**src/rtl/servo_pkg.sv**
```systemverilog
// rtl/servo_pkg.sv - shared constants and pulse-width helper for the servo PWM driver
package servo_pkg;

    localparam int POS_W  = 8;
    localparam int NUM_CH = 4;
    localparam int US_W   = 15;

    localparam int CH_X = 0;
    localparam int CH_Y = 1;
    localparam int CH_Z = 2;
    localparam int CH_G = 3;

    // Pulse width in microseconds for a position code, 15-bit unsigned
    function automatic logic [US_W-1:0] pulse_us(
        input logic [POS_W-1:0] code,
        input int               min_us,
        input int               step_us
    );
        logic [US_W-1:0] width;
        width = US_W'(min_us) + US_W'(code) * US_W'(step_us);
        return width;
    endfunction

endpackage

```
**src/rtl/servo_channel.sv**
```systemverilog
// rtl/servo_channel.sv - one servo joint: target latch, slew limiter, pulse compare
module servo_channel
    import servo_pkg::*;
#(
    parameter int MIN_US   = 1000,
    parameter int STEP_US  = 4,
    parameter int SLEW     = 4,
    parameter int INIT_POS = 128
) (
    input  logic             clk,
    input  logic             rst,
    input  logic             frame_end,
    input  logic             en_q,
    input  logic [US_W-1:0]  us_cnt,
    input  logic [POS_W-1:0] target,
    output logic             pwm,
    output logic             at_target
);

    localparam logic [POS_W-1:0] INIT_CODE = POS_W'(INIT_POS);
    localparam logic [POS_W-1:0] SLEW_CODE = POS_W'(SLEW);
    localparam logic [POS_W:0]   SLEW_MAG  = (POS_W+1)'(SLEW);

    logic [POS_W-1:0] tgt;
    logic [POS_W-1:0] cur;
    logic [POS_W-1:0] cur_next;
    logic [POS_W:0]   diff;
    logic [POS_W:0]   mag;

    // Next position: one bounded step toward the sampled input; 9-bit difference keeps the sign
    always_comb begin
        diff     = {1'b0, target} - {1'b0, cur};
        mag      = diff[POS_W] ? (~diff + 1'b1) : diff;
        cur_next = target;
        if (SLEW != 0 && mag > SLEW_MAG) begin
            if (diff[POS_W]) begin
                cur_next = cur - SLEW_CODE;
            end else begin
                cur_next = cur + SLEW_CODE;
            end
        end
    end

    // Target and position only move on the frame-end strobe so a pulse is never torn
    always_ff @(posedge clk) begin
        if (rst) begin
            tgt <= INIT_CODE;
            cur <= INIT_CODE;
        end else if (frame_end) begin
            tgt <= target;
            cur <= cur_next;
        end
    end

    // Registered pulse compare and settled flag
    always_ff @(posedge clk) begin
        if (rst) begin
            pwm       <= 1'b0;
            at_target <= 1'b1;
        end else begin
            pwm       <= en_q && (us_cnt < pulse_us(cur, MIN_US, STEP_US));
            at_target <= (cur == tgt);
        end
    end

endmodule

```
**src/rtl/servo_pwm_driver.sv**
```systemverilog
// rtl/servo_pwm_driver.sv - four-channel 50 Hz servo PWM generator with shared timebase
module servo_pwm_driver
    import servo_pkg::*;
#(
    parameter int TICK_DIV = 50,
    parameter int FRAME_US = 20000,
    parameter int MIN_US   = 1000,
    parameter int STEP_US  = 4,
    parameter int SLEW     = 4,
    parameter int INIT_POS = 128
) (
    input  logic              clk,
    input  logic              rst,
    input  logic [POS_W-1:0]  dx,
    input  logic [POS_W-1:0]  dy,
    input  logic [POS_W-1:0]  dz,
    input  logic [POS_W-1:0]  dg,
    input  logic              enable,
    output logic [NUM_CH-1:0] pwm,
    output logic              frame_sync,
    output logic [NUM_CH-1:0] at_target
);

    localparam int               PRE_W    = (TICK_DIV > 1) ? $clog2(TICK_DIV) : 1;
    localparam logic [PRE_W-1:0] PRE_LAST = PRE_W'(TICK_DIV - 1);
    localparam logic [US_W-1:0]  US_LAST  = US_W'(FRAME_US - 1);

    // The widest pulse (code 255) must end before the frame does
    if (MIN_US + ((1 << POS_W) - 1) * STEP_US >= FRAME_US) begin : g_bad_params
        $fatal(1, "servo_pwm_driver: longest pulse does not fit inside the frame");
    end

    logic [PRE_W-1:0]              pre;
    logic [US_W-1:0]               us_cnt;
    logic                          pre_wrap;
    logic                          frame_end;
    logic                          en_q;
    logic [NUM_CH-1:0][POS_W-1:0]  targets;

    assign pre_wrap  = (pre == PRE_LAST);
    assign frame_end = pre_wrap && (us_cnt == US_LAST);

    assign targets[CH_X] = dx;
    assign targets[CH_Y] = dy;
    assign targets[CH_Z] = dz;
    assign targets[CH_G] = dg;

    // Prescaler and microsecond counter; us_cnt wraps at the end of each frame
    always_ff @(posedge clk) begin
        if (rst) begin
            pre    <= '0;
            us_cnt <= '0;
        end else if (pre_wrap) begin
            pre    <= '0;
            us_cnt <= (us_cnt == US_LAST) ? '0 : us_cnt + US_W'(1);
        end else begin
            pre <= pre + PRE_W'(1);
        end
    end

    // Frame start marker (aligned with the registered pwm rise) and frame-sampled enable
    always_ff @(posedge clk) begin
        if (rst) begin
            frame_sync <= 1'b0;
            en_q       <= 1'b0;
        end else begin
            frame_sync <= (pre == '0) && (us_cnt == '0);
            if (frame_end) begin
                en_q <= enable;
            end
        end
    end

    for (genvar i = 0; i < NUM_CH; i++) begin : g_ch
        servo_channel #(
            .MIN_US   (MIN_US),
            .STEP_US  (STEP_US),
            .SLEW     (SLEW),
            .INIT_POS (INIT_POS)
        ) u_channel (
            .clk       (clk),
            .rst       (rst),
            .frame_end (frame_end),
            .en_q      (en_q),
            .us_cnt    (us_cnt),
            .target    (targets[i]),
            .pwm       (pwm[i]),
            .at_target (at_target[i])
        );
    end

endmodule

```
**config.mk**
```make
export PLATFORM = asap7
export DESIGN_NAME = servo_pwm_driver
export DESIGN_NICKNAME = d
export VERILOG_FILES = /design/src/rtl/servo_pkg.sv /design/src/rtl/servo_channel.sv /design/src/rtl/servo_pwm_driver.sv
export SDC_FILE = /design/constraint.sdc
export NUM_CORES = 1
export LEC_CHECK = 0
export BUFFER_PORTS_ARGS = -buffer_cell BUFx2_ASAP7_75t_R
export CORE_MARGIN = 2.5
export CORE_UTILIZATION = 50
export CORNER = TC
export DETAILED_ROUTE_END_ITERATION = 8
export PLACE_DENSITY = 0.72
export SLEW_MARGIN = 30
export SYNTH_ARGS = -nofsm -noshare
export SYNTH_HDL_FRONTEND = slang
export SYNTH_SLANG_ARGS = --single-unit
```
**constraint.sdc**
```tcl
# times in ps, capacitances in fF
create_clock -name clk -period 1000 [get_ports clk]
set_input_delay 100 -clock clk [delete_from_list [all_inputs] [get_ports clk]]
set_output_delay 100 -clock clk [all_outputs]
set_load 2 [all_outputs]
```
==> results of run 1 <==
[layer usage]
| layer | global-route usage (%) | wire length [microns] | up-vias |
|---|---|---|---|
| M1 | - | - | 3470 |
| M5 | 1.58 | 62 | 2 |
| M6 | 0 | 0 | 2 |
| M2 | 16.1 | 1040 | 4833 |
| M3 | 12.9 | 1150 | 340 |
| M7 | 0 | 0 | - |
| M4 | 1.22 | 144 | 42 |
[sequential cells by signal, indices dropped and copies added, names as in the netlist]
name / cells
g_ch.u_channel.pwm: 4
g_ch.u_channel.cur: 32
frame_sync: 1
g_ch.u_channel.at_target: 4
pre: 6
en_q: 1
g_ch.u_channel.tgt: 32
us_cnt: 15
[cells in the final DEF (no fill, tap or decap), types with 34 or more instances in the layout]
master     n
OR3x1     37
XOR2x2    36
BUFx2     43
AO21x1    76
INVx1     75
DFFHQNx1  95
AND3x1    40
AND2x2    61
OA211x2   55
XNOR2x2   87
NOR2x1    34
NAND2x1   61
[per-stage QoR]
stage                     util [%]  hold slack, ps  cells
after floorplan                  -            68.5   1001
after global placement        51.6            69.9   1082
after detailed placement      51.6            70.1   1082
after CTS                     52.3            57.4   1098
after global routing          52.5            54.5   1100
final                         52.5            58.0   1100
[worst max-delay path by stage]
stage | start | to | cells past startpoint
5_1_grt | g_ch[1].u_channel.cur[2]$_SDFFE_PP0P_ | g_ch[1].u_channel.cur[4]$_SDFFE_PP0P_ | 11
2_1_floorplan | dx[1] | g_ch[0].u_channel.cur[2]$_SDFFE_PP0P_ | 13
6_report | pre[1]$_SDFF_PP0_ | g_ch[1].u_channel.cur[5]$_SDFFE_PP0P_ | 8
4_1_cts | g_ch[1].u_channel.cur[2]$_SDFFE_PP0P_ | g_ch[1].u_channel.cur[4]$_SDFFE_PP0P_ | 11
3_3_place_gp | dx[1] | g_ch[0].u_channel.cur[1]$_SDFFE_PP0P_ | 14
3_5_place_dp | dx[1] | g_ch[0].u_channel.cur[1]$_SDFFE_PP0P_ | 14
[power by group through the flow]
stage	clock, W	combinational [W]	sequential, W
detailed placement	0	0.0000361	0.000118
global route	0.0000703	0.0000384	0.000113
floorplan	0	0.0000298	0.000117
finish	0.0000663	0.0000368	0.000113
CTS	0.0000669	0.0000362	0.000113
global placement	0	0.0000360	0.000118
[cells in the mapped netlist (7+ instances only)]
cell,instances
DFFHQNx1,95
XNOR2x2,87
AO21x1,76
INVx1,76
BUFx2,74
AND2x2,61
NAND2x1,61
OA211x2,55
AND3x1,40
OR3x1,37
XOR2x2,36
NOR2x1,34
OA21x2,33
OR2x2,30
AND4x1,28
OAI21x1,20
MAJx2,19
OR4x1,16
AO221x1,15
AO22x1,14
AO32x1,12
AOI22x1,9
AOI21x1,8
FAx1,8
OA22x2,8
OR5x1,8
NAND3x1,7
[layout make-up]
class / instances / area, sq um / share of cell area, %
tap: 114 / 3.32 / 2.63
multi-input combinational: 753 / 86.8 / 68.6
clock buffer: 12 / 1.36 / 1.07
inverter: 76 / 3.34 / 2.64
sequential: 95 / 27.7 / 21.9
timing repair buffer: 46 / 3.72 / 2.94
clock inverter: 4 / 0.321 / 0.253
[kinds of logic (layout without fill, tap and decap cells)]
| group | Yosys count | count (layout) | synth area share, % |
|---|---|---|---|
| AO/OA/AOI/OAI | 272 | 272 | 26.0 |
| AND/OR/NAND/NOR | 331 | 331 | 25.0 |
| flip-flops | 95 | 95 | 22.4 |
| XOR/XNOR | 123 | 123 | 16.0 |
| buffers and inverters | 153 | 138 | 7.27 |
| adder cells (fa/ha/maj) | 27 | 27 | 3.34 |
==> impl_metrics.toml, run 1 <==
[outcome]
status = "finished, final reports clean"

[cts]
cts_tree = "done"
clk-insertion-delay-late_ps = 70
htreeDepth = 3
cts_max_path_buffers = 2
post-cts-setup-buffers = 0
hold_buffers = 0
cts_root_buf = "BUFx4"
cts.sinks = 95
cts.clk_slew.worst_paths_ps = 31
postCtsResizedCells = 0
numCtsBuffers = 9

[power_and_ir_drop]
comb_power_share_pct = 17.1
p_int_w = 0.000156
power.share.sequential_pct = 52.2
power.leakage_nw = 123
p_switching_w = 0.0000595
p_sw_share_pct = 27.6
power_w = 0.000216
ir_drop_uv = 651
p_per_area_nw_per_um2 = 1700
power_frac_clock_pct = 30.7

[worst_hold_path]
holdCritPathClass = "input pin to flip-flop"
hold_end = "en_q$_SDFFE_PP0P_"
holdCritStartpoint = "enable"
holdPathStages = 2

[routing]
num_vias = 8689
via_per_inst = 7.90
ant_nets = 0
drtPass1Iterations = 4
drt_wl_total_microns = 2390
drc = 0
routedWlPerCell_microns = 2.18
drt_first_iter_violations = 271

[timing]
finalWorstSetupSlack_ps = 475
skew_ps = 5.96
setup_viol = 0
slew_viol_final = 0
rsz0062_at_grt = "false"
report.final.hold_viol_count = 0
timing.slew.headroom_pct = 44.0
period_share_pct = 52.5
tightest_slew_ps = 179
max_freq_ghz = 1.91
tns_ps = 0
fin_crit_ps = 525

[critical_path]
r2r_slack_ps = 475
cp.arrival_ps = 581
critPathTopFamily = "simple AND/OR/NAND/NOR gates"
r2r_end = "g_ch[1].u_channel.cur[5]$_SDFFE_PP0P_"
path_cells = "NAND2x1, OR5x1, OR4x1, OR3x1, OR5x1, NOR2x1, AND2x2, AO221x1"
cp_common_cell = "OR5x1"
crit_slowest_cell = "NOR2x1"
cp_max_fo = 19
critPathRequiredTime_ps = 1056
rr_worst_depth = 8
path_class = "flip-flop to flip-flop"
cpPeakStageDelay_ps = 92
path_buf_inv = 0
end_kind = "flip-flop"
critPathLaunchType = "flip-flop"
worstReg2RegStart = "pre[1]$_SDFF_PP0_"

[placement]
pre_cts_slack_ps = 446
gp_congestion = 0.561
portBuffers = 43
dp_hpwl_microns = 1710
dpl_cell_area_sq_um = 124

[synth]
synth_top_area_share_pct = 22.4
syn_area_per_cell_sq_um = 0.123
synth.distinct_cells = 39
ys_seq_elements = 95
yosys_warnings = 1
ys_top_cells_by_area = "DFFHQNx1 22%, XNOR2x2 11%, AO21x1 5.4%"
ys.flop_type = "DFFHQNx1"
syn_nets = 1044
syn_inst = 1001
ys_seq_area_share_pct = 22.4
synthArstFlopShare_pct = 0
synth_area_leader_cell = "DFFHQNx1"
syn_area_sq_um = 123

[floorplanning]
io_pins = 44
start_util_pct = 51.2
dieArea_sq_um = 429
die_y_microns = 20.7
num_rows = 57
die_w_microns = 20.7
core_sq_um = 241

[layout]
n_fill_cell = 1277
area_delta_synth_final_pct = 2.49
nNetsFinal = 1024
n_antenna_cell = 0
finalInstanceArea_sq_um = 127
drive_gt1_share_pct = 41.5

[grt]
grt_overflow_total = 0
grt_max_degree = 62
grt_first_pass_wirelength_microns = 3830
grt_pass1_vias = 7727
track_usage_pct = 6.58

[run]
drv_cap = 0
Power figures use the tool's default switching activity.
==> inputs of run 2 (changes only) <==
--- a/config.mk
+++ b/config.mk
@@ -10,7 +10,7 @@
 export CORE_UTILIZATION = 50
 export CORNER = TC
 export DETAILED_ROUTE_END_ITERATION = 8
-export PLACE_DENSITY = 0.72
+export PLACE_DENSITY = 0.75
 export SLEW_MARGIN = 30
 export SYNTH_ARGS = -nofsm -noshare
 export SYNTH_HDL_FRONTEND = slang
==> constraint.sdc (replaced) <==
# times in ps, capacitances in fF
create_clock -name clk -period 480 [get_ports clk]
set_input_delay 48 -clock clk [delete_from_list [all_inputs] [get_ports clk]]
set_output_delay 48 -clock clk [all_outputs]
set_load 2 [all_outputs]
==> run 2 against run 1 <==
  * Critical path depth up 5
  * First-iteration DRC count shrank 9.2%
  * Clock power grew 120%
  * Final cell count grew 4.4%
  * Worst hold slack got worse by 52 ps
  * Sequential cell count unchanged
  * Setup slack got worse by 460 ps
  * Critical endpoint is now g_ch[0].u_channel.cur[5]$_SDFFE_PP0P_
==> impl_metrics.toml, run 2 (synthesis gave the netlist of run 1 again) <==
[timing]
setup_viol = 0
fin_crit_ps = 464
tns_ps = 0
max_freq_ghz = 2.15
report.final.hold_viol_count = 0
rsz0062_at_grt = "false"
skew_ps = 5.60
timing.slew.headroom_pct = 61.6
slew_viol_final = 0
period_share_pct = 96.7
tightest_slew_ps = 123

[routing]
drt_wl_total_microns = 2450
via_per_inst = 7.83
drt_first_iter_violations = 246
wl_m4_microns = 191
num_vias = 8989
m3_length_microns = 1180
drc = 0
routedWlPerCell_microns = 2.14
m2_length_microns = 1010
drtPass1Iterations = 4
ant_nets = 0

[critical_path]
critPathLaunchType = "flip-flop"
path_class = "flip-flop to flip-flop"
r2r_end = "g_ch[0].u_channel.cur[5]$_SDFFE_PP0P_"
path_cells = "OA22x2, OR2x2, INVx1, FAx1, MAJx2, AOI211x1, AO211x2, AND4x1, AO211x2, AND4x1, BUFx3, NOR3x1, AO221x1"
cp-endpoint = "g_ch[0].u_channel.cur[5]$_SDFFE_PP0P_"
cp.arrival_ps = 529
end_kind = "flip-flop"
crit_slowest_cell = "DFFHQNx1"
crit_path_start = "g_ch[0].u_channel.cur[1]$_SDFFE_PP0P_"
critPathRequiredTime_ps = 544
rr_worst_depth = 13
cpPeakStageDelay_ps = 66
r2r_slack_ps = 16
cp_max_fo = 10
worstReg2RegStart = "g_ch[0].u_channel.cur[1]$_SDFFE_PP0P_"

[outcome]
status = "finished, final reports clean"

[power_and_ir_drop]
p_per_area_nw_per_um2 = 3530
ir_drop_uv = 1470
power.leakage_nw = 132

[cts]
cts.clk_slew.worst_paths_ps = 32
cts_root_buf = "BUFx4"
hold_buffers = 0
cts_tree = "done"
post-cts-setup-buffers = 0
clk-insertion-delay-late_ps = 68
htreeDepth = 3
numCtsBuffers = 9
postCtsResizedCells = 0
cts.sinks = 95
cts_max_path_buffers = 2

[grt]
grt_first_pass_wirelength_microns = 3920
grt_pass1_vias = 8055
grt_overflow_total = 0
grt_max_degree = 25
track_usage_pct = 6.73

[placement]
dpl_cell_area_sq_um = 129
portBuffers = 43
dp_hpwl_microns = 1860
gp_congestion = 0.582

[layout]
nNetsFinal = 1072
top_regs = "g_ch.u_channel.cur (32), g_ch.u_channel.tgt (32), us_cnt (15)"
layout_commonest_cell = "DFFHQNx1"
n_antenna_cell = 0
area_delta_synth_final_pct = 5.86
finalInstanceArea_sq_um = 131
drive_gt1_share_pct = 44.2
layout_common_cells = "95 x DFFHQNx1, 87 x XNOR2x2, 76 x AO21x1, 75 x INVx1"

[floorplanning]
die_w_microns = 20.7
io_pins = 44
num_rows = 57
die_y_microns = 20.7
start_util_pct = 51.2
dieArea_sq_um = 429
core_sq_um = 241

[worst_hold_path]
holdCritPathClass = "input pin to flip-flop"
holdCritStartpoint = "enable"

[run]
drv_cap = 0
-- run 2: area by class of cell --
cell class	instances	area, sq um
fillers	1246	110
multi-input cells	753	86.8
flip-flops and latches	95	27.7
repair buffers	94	7.65
inverters	76	3.34
well taps	114	3.32
clock buffers	13	1.62
clock inverters	3	0.277
-- run 2: worst max-delay path, delay by kind of cell (launching register included) --
family	cells	cell delay [ps]
and+or+nand+nor	4	134
adders and majority gates	2	66
AOI/OAI and AO/OA	5	142
buffers and inverters	2	51
DFF	1	66
-- run 2: power breakdown --
group | switching (W) | internal [W] | total, W
sequential | 0.000000591 | 0.000233 | 0.000234
combinational | 0.0000399 | 0.0000384 | 0.0000785
clock | 0.0000833 | 0.0000659 | 0.000149
total | 0.000124 | 0.000338 | 0.000462
-- run 2: layer usage --
| metal | up-vias | share of wire, % | GRT usage (%) |
|---|---|---|---|
| M1 | 3564 | - | - |
| M2 | 4964 | 41 | 16.0 |
| M3 | 411 | 48 | 13.5 |
| M4 | 50 | 7.8 | 1.52 |
| M5 | 0 | 2.7 | 1.56 |
| M6 | 0 | 0 | 0 |
| M7 | - | 0 | 0 |
-- run 2: how the worst min path moves through the flow --
stage	endpoint	cells after the start	slack, ps
finish	en_q$_SDFFE_PP0P_	2	6
global route	en_q$_SDFFE_PP0P_	2	0.8
CTS	en_q$_SDFFE_PP0P_	2	5
detailed placement	g_ch[2].u_channel.tgt[7]$_SDFFE_PP1P_	2	70
global placement	g_ch[2].u_channel.tgt[7]$_SDFFE_PP1P_	2	70
floorplan	g_ch[3].u_channel.cur[0]$_SDFFE_PP0P_	2	57
-- run 2: per-stage QoR --
stage	setup slack, ps	power (W)	utilization (%)	hold slack [ps]	std cells
global placement	18.5	0.000322	53.4	69.5	1132
finish	15.6	0.000462	54.2	6.04	1148
floorplan	8.86	0.000307	-	57.1	1001
CTS	19.8	0.000463	54.2	4.75	1148
detailed placement	12.1	0.000322	53.4	70.5	1132
global route	5.76	0.000473	54.2	0.785	1148
==> inputs of run 3 (changes only) <==
--- a/config.mk
+++ b/config.mk
@@ -14,4 +14,6 @@
 export SLEW_MARGIN = 30
 export SYNTH_ARGS = -nofsm -noshare
 export SYNTH_HDL_FRONTEND = slang
+export SYNTH_HIERARCHICAL = 1
+export SYNTH_MINIMUM_KEEP_SIZE = 0
 export SYNTH_SLANG_ARGS = --single-unit
==> run 3 against run 2 <==
  * Synthesized cell count is 3.2% higher
  * Sequential cell count is the same
  * Clock-buffer cell count stayed put
  * First-iteration DRC count is 18% higher
  * Routed wire length increased by 2.7%
  * Clock power decreased by 11%
  * Sequential power hardly changed
  * Fmax up 3.1%
  * Non-clock buffer count down 3
  * Power decreased by 6.0%
  * Via count is 4.6% higher
  * Critical endpoint is now g_ch[3].u_channel/cur[6]$_SDFFE_PP0P_
  * Largest power group unchanged
==> impl_metrics.toml, run 3 <==
[cts]
htreeDepth = 3
cts_root_buf = "BUFx4"
clk-insertion-delay-late_ps = 68
post-cts-setup-buffers = 0
cts_tree = "done"
hold_buffers = 0
cts.sinks = 95
numCtsBuffers = 9
cts_max_path_buffers = 2
cts.clk_slew.worst_paths_ps = 31
postCtsResizedCells = 0

[power_and_ir_drop]
p_sw_share_pct = 27.8
power.share.sequential_pct = 54.1
p_switching_w = 0.000121
comb_power_share_pct = 15.3
power.leakage_nw = 135
ir_drop_uv = 1360
p_per_area_nw_per_um2 = 3240
p_int_w = 0.000313
power_frac_clock_pct = 30.6

[critical_path]
path_buf_inv = 1
critPathTopFamily = "compound AO/OA/AOI/OAI gates"
critPathRequiredTime_ps = 536
end_kind = "flip-flop"
cp.arrival_ps = 506
cp_max_fo = 7
path_cells = "OA31x2, OA222x2, OAI21x1, AO32x1, OAI21x1, INVx4, FAx1, AND2x2, AO32x1, XNOR2x2, NOR3x1, OR3x1"
crit_slowest_cell = "DFFHQNx1"
critPathLaunchType = "flip-flop"
cpPeakStageDelay_ps = 77
path_class = "flip-flop to flip-flop"

[floorplanning]
dieArea_sq_um = 444
die_y_microns = 21.1
core_sq_um = 251
io_pins = 44
num_rows = 58
die_w_microns = 21.1
start_util_pct = 51.5

[synth]
syn_area_sq_um = 129
yosys_warnings = 36
syn_area_per_cell_sq_um = 0.125
syn_nets = 1072
syn_inst = 1033

[layout]
area_delta_synth_final_pct = 3.64
nNetsFinal = 1099
n_fill_cell = 1304
drive_gt1_share_pct = 41.5
n_antenna_cell = 0
layout_common_cells = "98 x INVx1, 95 x DFFHQNx1, 94 x XNOR2x2, 67 x OR3x1, 61 x NAND2x1"
top_regs = "g_ch.u_channel/cur (32), g_ch.u_channel/tgt (32), us_cnt (15)"
layout_commonest_cell = "INVx1"

[routing]
m3_length_microns = 1210
drt_wl_total_microns = 2520
routedWlPerCell_microns = 2.13
drt_first_iter_violations = 290
m2_length_microns = 1010
num_vias = 9404
drc = 0
wl_m4_microns = 231
drtPass1Iterations = 4
via_per_inst = 7.97
ant_nets = 0

[placement]
dp_hpwl_microns = 1900
gp_congestion = 0.554
pre_cts_slack_ps = 33.4
portBuffers = 43

[timing]
finalWorstSetupSlack_ps = 29.4
rsz0062_at_grt = "false"
fin_crit_ps = 451
max_freq_ghz = 2.22
period_share_pct = 93.9
setup_viol = 0
skew_ps = 5.54
tightest_slew_ps = 155
report.final.hold_viol_count = 0
tns_ps = 0
timing.slew.headroom_pct = 51.4
slew_viol_final = 0

[grt]
grt_overflow_total = 0
track_usage_pct = 6.76
grt_first_pass_wirelength_microns = 4030
grt_max_degree = 23
grt_pass1_vias = 8258

[run]
drv_cap = 0

[worst_hold_path]
holdCritPathClass = "input pin to flip-flop"

[outcome]
status = "finished, final reports clean"
-- run 3: cell count changes in the layout (fill, tap and decap cells not counted), sizes merged, moves of 9 or more --
| cell | change |
|---|---|
| OA31 | +9 |
| AO21 | -21 |
| OR3 | +29 |
| AND5 | +10 |
| XOR2 | -19 |
| AND2 | -22 |
| INV | +25 |
| OR4 | +12 |
| OR2 | -13 |
-- run 3: metrics by stage --
step	cells	hold WS, ps	power [W]	instance area (sq um)	util (%)
floorplan	1033	57.2	0.000300	129	-
global placement	1165	65.3	0.000311	132	52.7
detailed placement	1165	66.1	0.000311	132	52.7
CTS	1180	12.7	0.000435	134	53.3
global route	1180	10.0	0.000444	134	53.3
finish	1180	15.0	0.000434	134	53.3
-- run 3: path summary, 6_finish.rpt --
kind         cells after the start  slack [ps]                                   from                                    end
max                             12          29  g_ch[3].u_channel/cur[1]$_SDFFE_PP0P_  g_ch[3].u_channel/cur[6]$_SDFFE_PP0P_
min                              2          15                                  dy[6]  g_ch[1].u_channel/tgt[6]$_SDFFE_PP0P_
max reg2reg                     12          29  g_ch[3].u_channel/cur[1]$_SDFFE_PP0P_  g_ch[3].u_channel/cur[6]$_SDFFE_PP0P_
min reg2reg                      1          65                 us_cnt[8]$_SDFFE_PP0P_                 us_cnt[8]$_SDFFE_PP0P_
-- run 3: worst register-to-register path, stage delays in order, from the launching register on --
cell	delay (ps)
DFFHQNx1	77
OA31x2	42
OA222x2	38
OAI21x1	24
AO32x1	44
OAI21x1	27
INVx4	18
FAx1	40
AND2x2	32
AO32x1	27
XNOR2x2	37
NOR3x1	13
OR3x1	19
-- run 3: power by group through the flow --
stage          combinational [W]  sequential, W  clock [W]
2_1_floorplan          0.0000554       0.000245          0
3_3_place_gp           0.0000659       0.000245          0
3_5_place_dp           0.0000664       0.000245          0
4_1_cts                0.0000666       0.000235   0.000134
5_1_grt                0.0000695       0.000235   0.000140
6_report               0.0000666       0.000235   0.000133
-- run 3: area by class of cell --
class	count	area, sq um	area share (%)
Multi-Input combinational cell	761	89.3	66.7
Sequential cell	95	27.7	20.7
Timing Repair Buffer	91	7.39	5.52
Inverter	102	4.64	3.46
Tap cell	116	3.38	2.53
Clock buffer	13	1.34	1.00
Clock inverter	2	0.175	0.131
-- run 3: layer usage --
metal | track usage [%] | vias up | share of wire, %
M1 | - | 3740 | -
M2 | 16.4 | 5146 | 40
M3 | 13.2 | 473 | 48
M4 | 1.39 | 45 | 9.2
M5 | 1.67 | 0 | 2.6
M6 | 0 | 0 | 0
M7 | 0 | - | 0
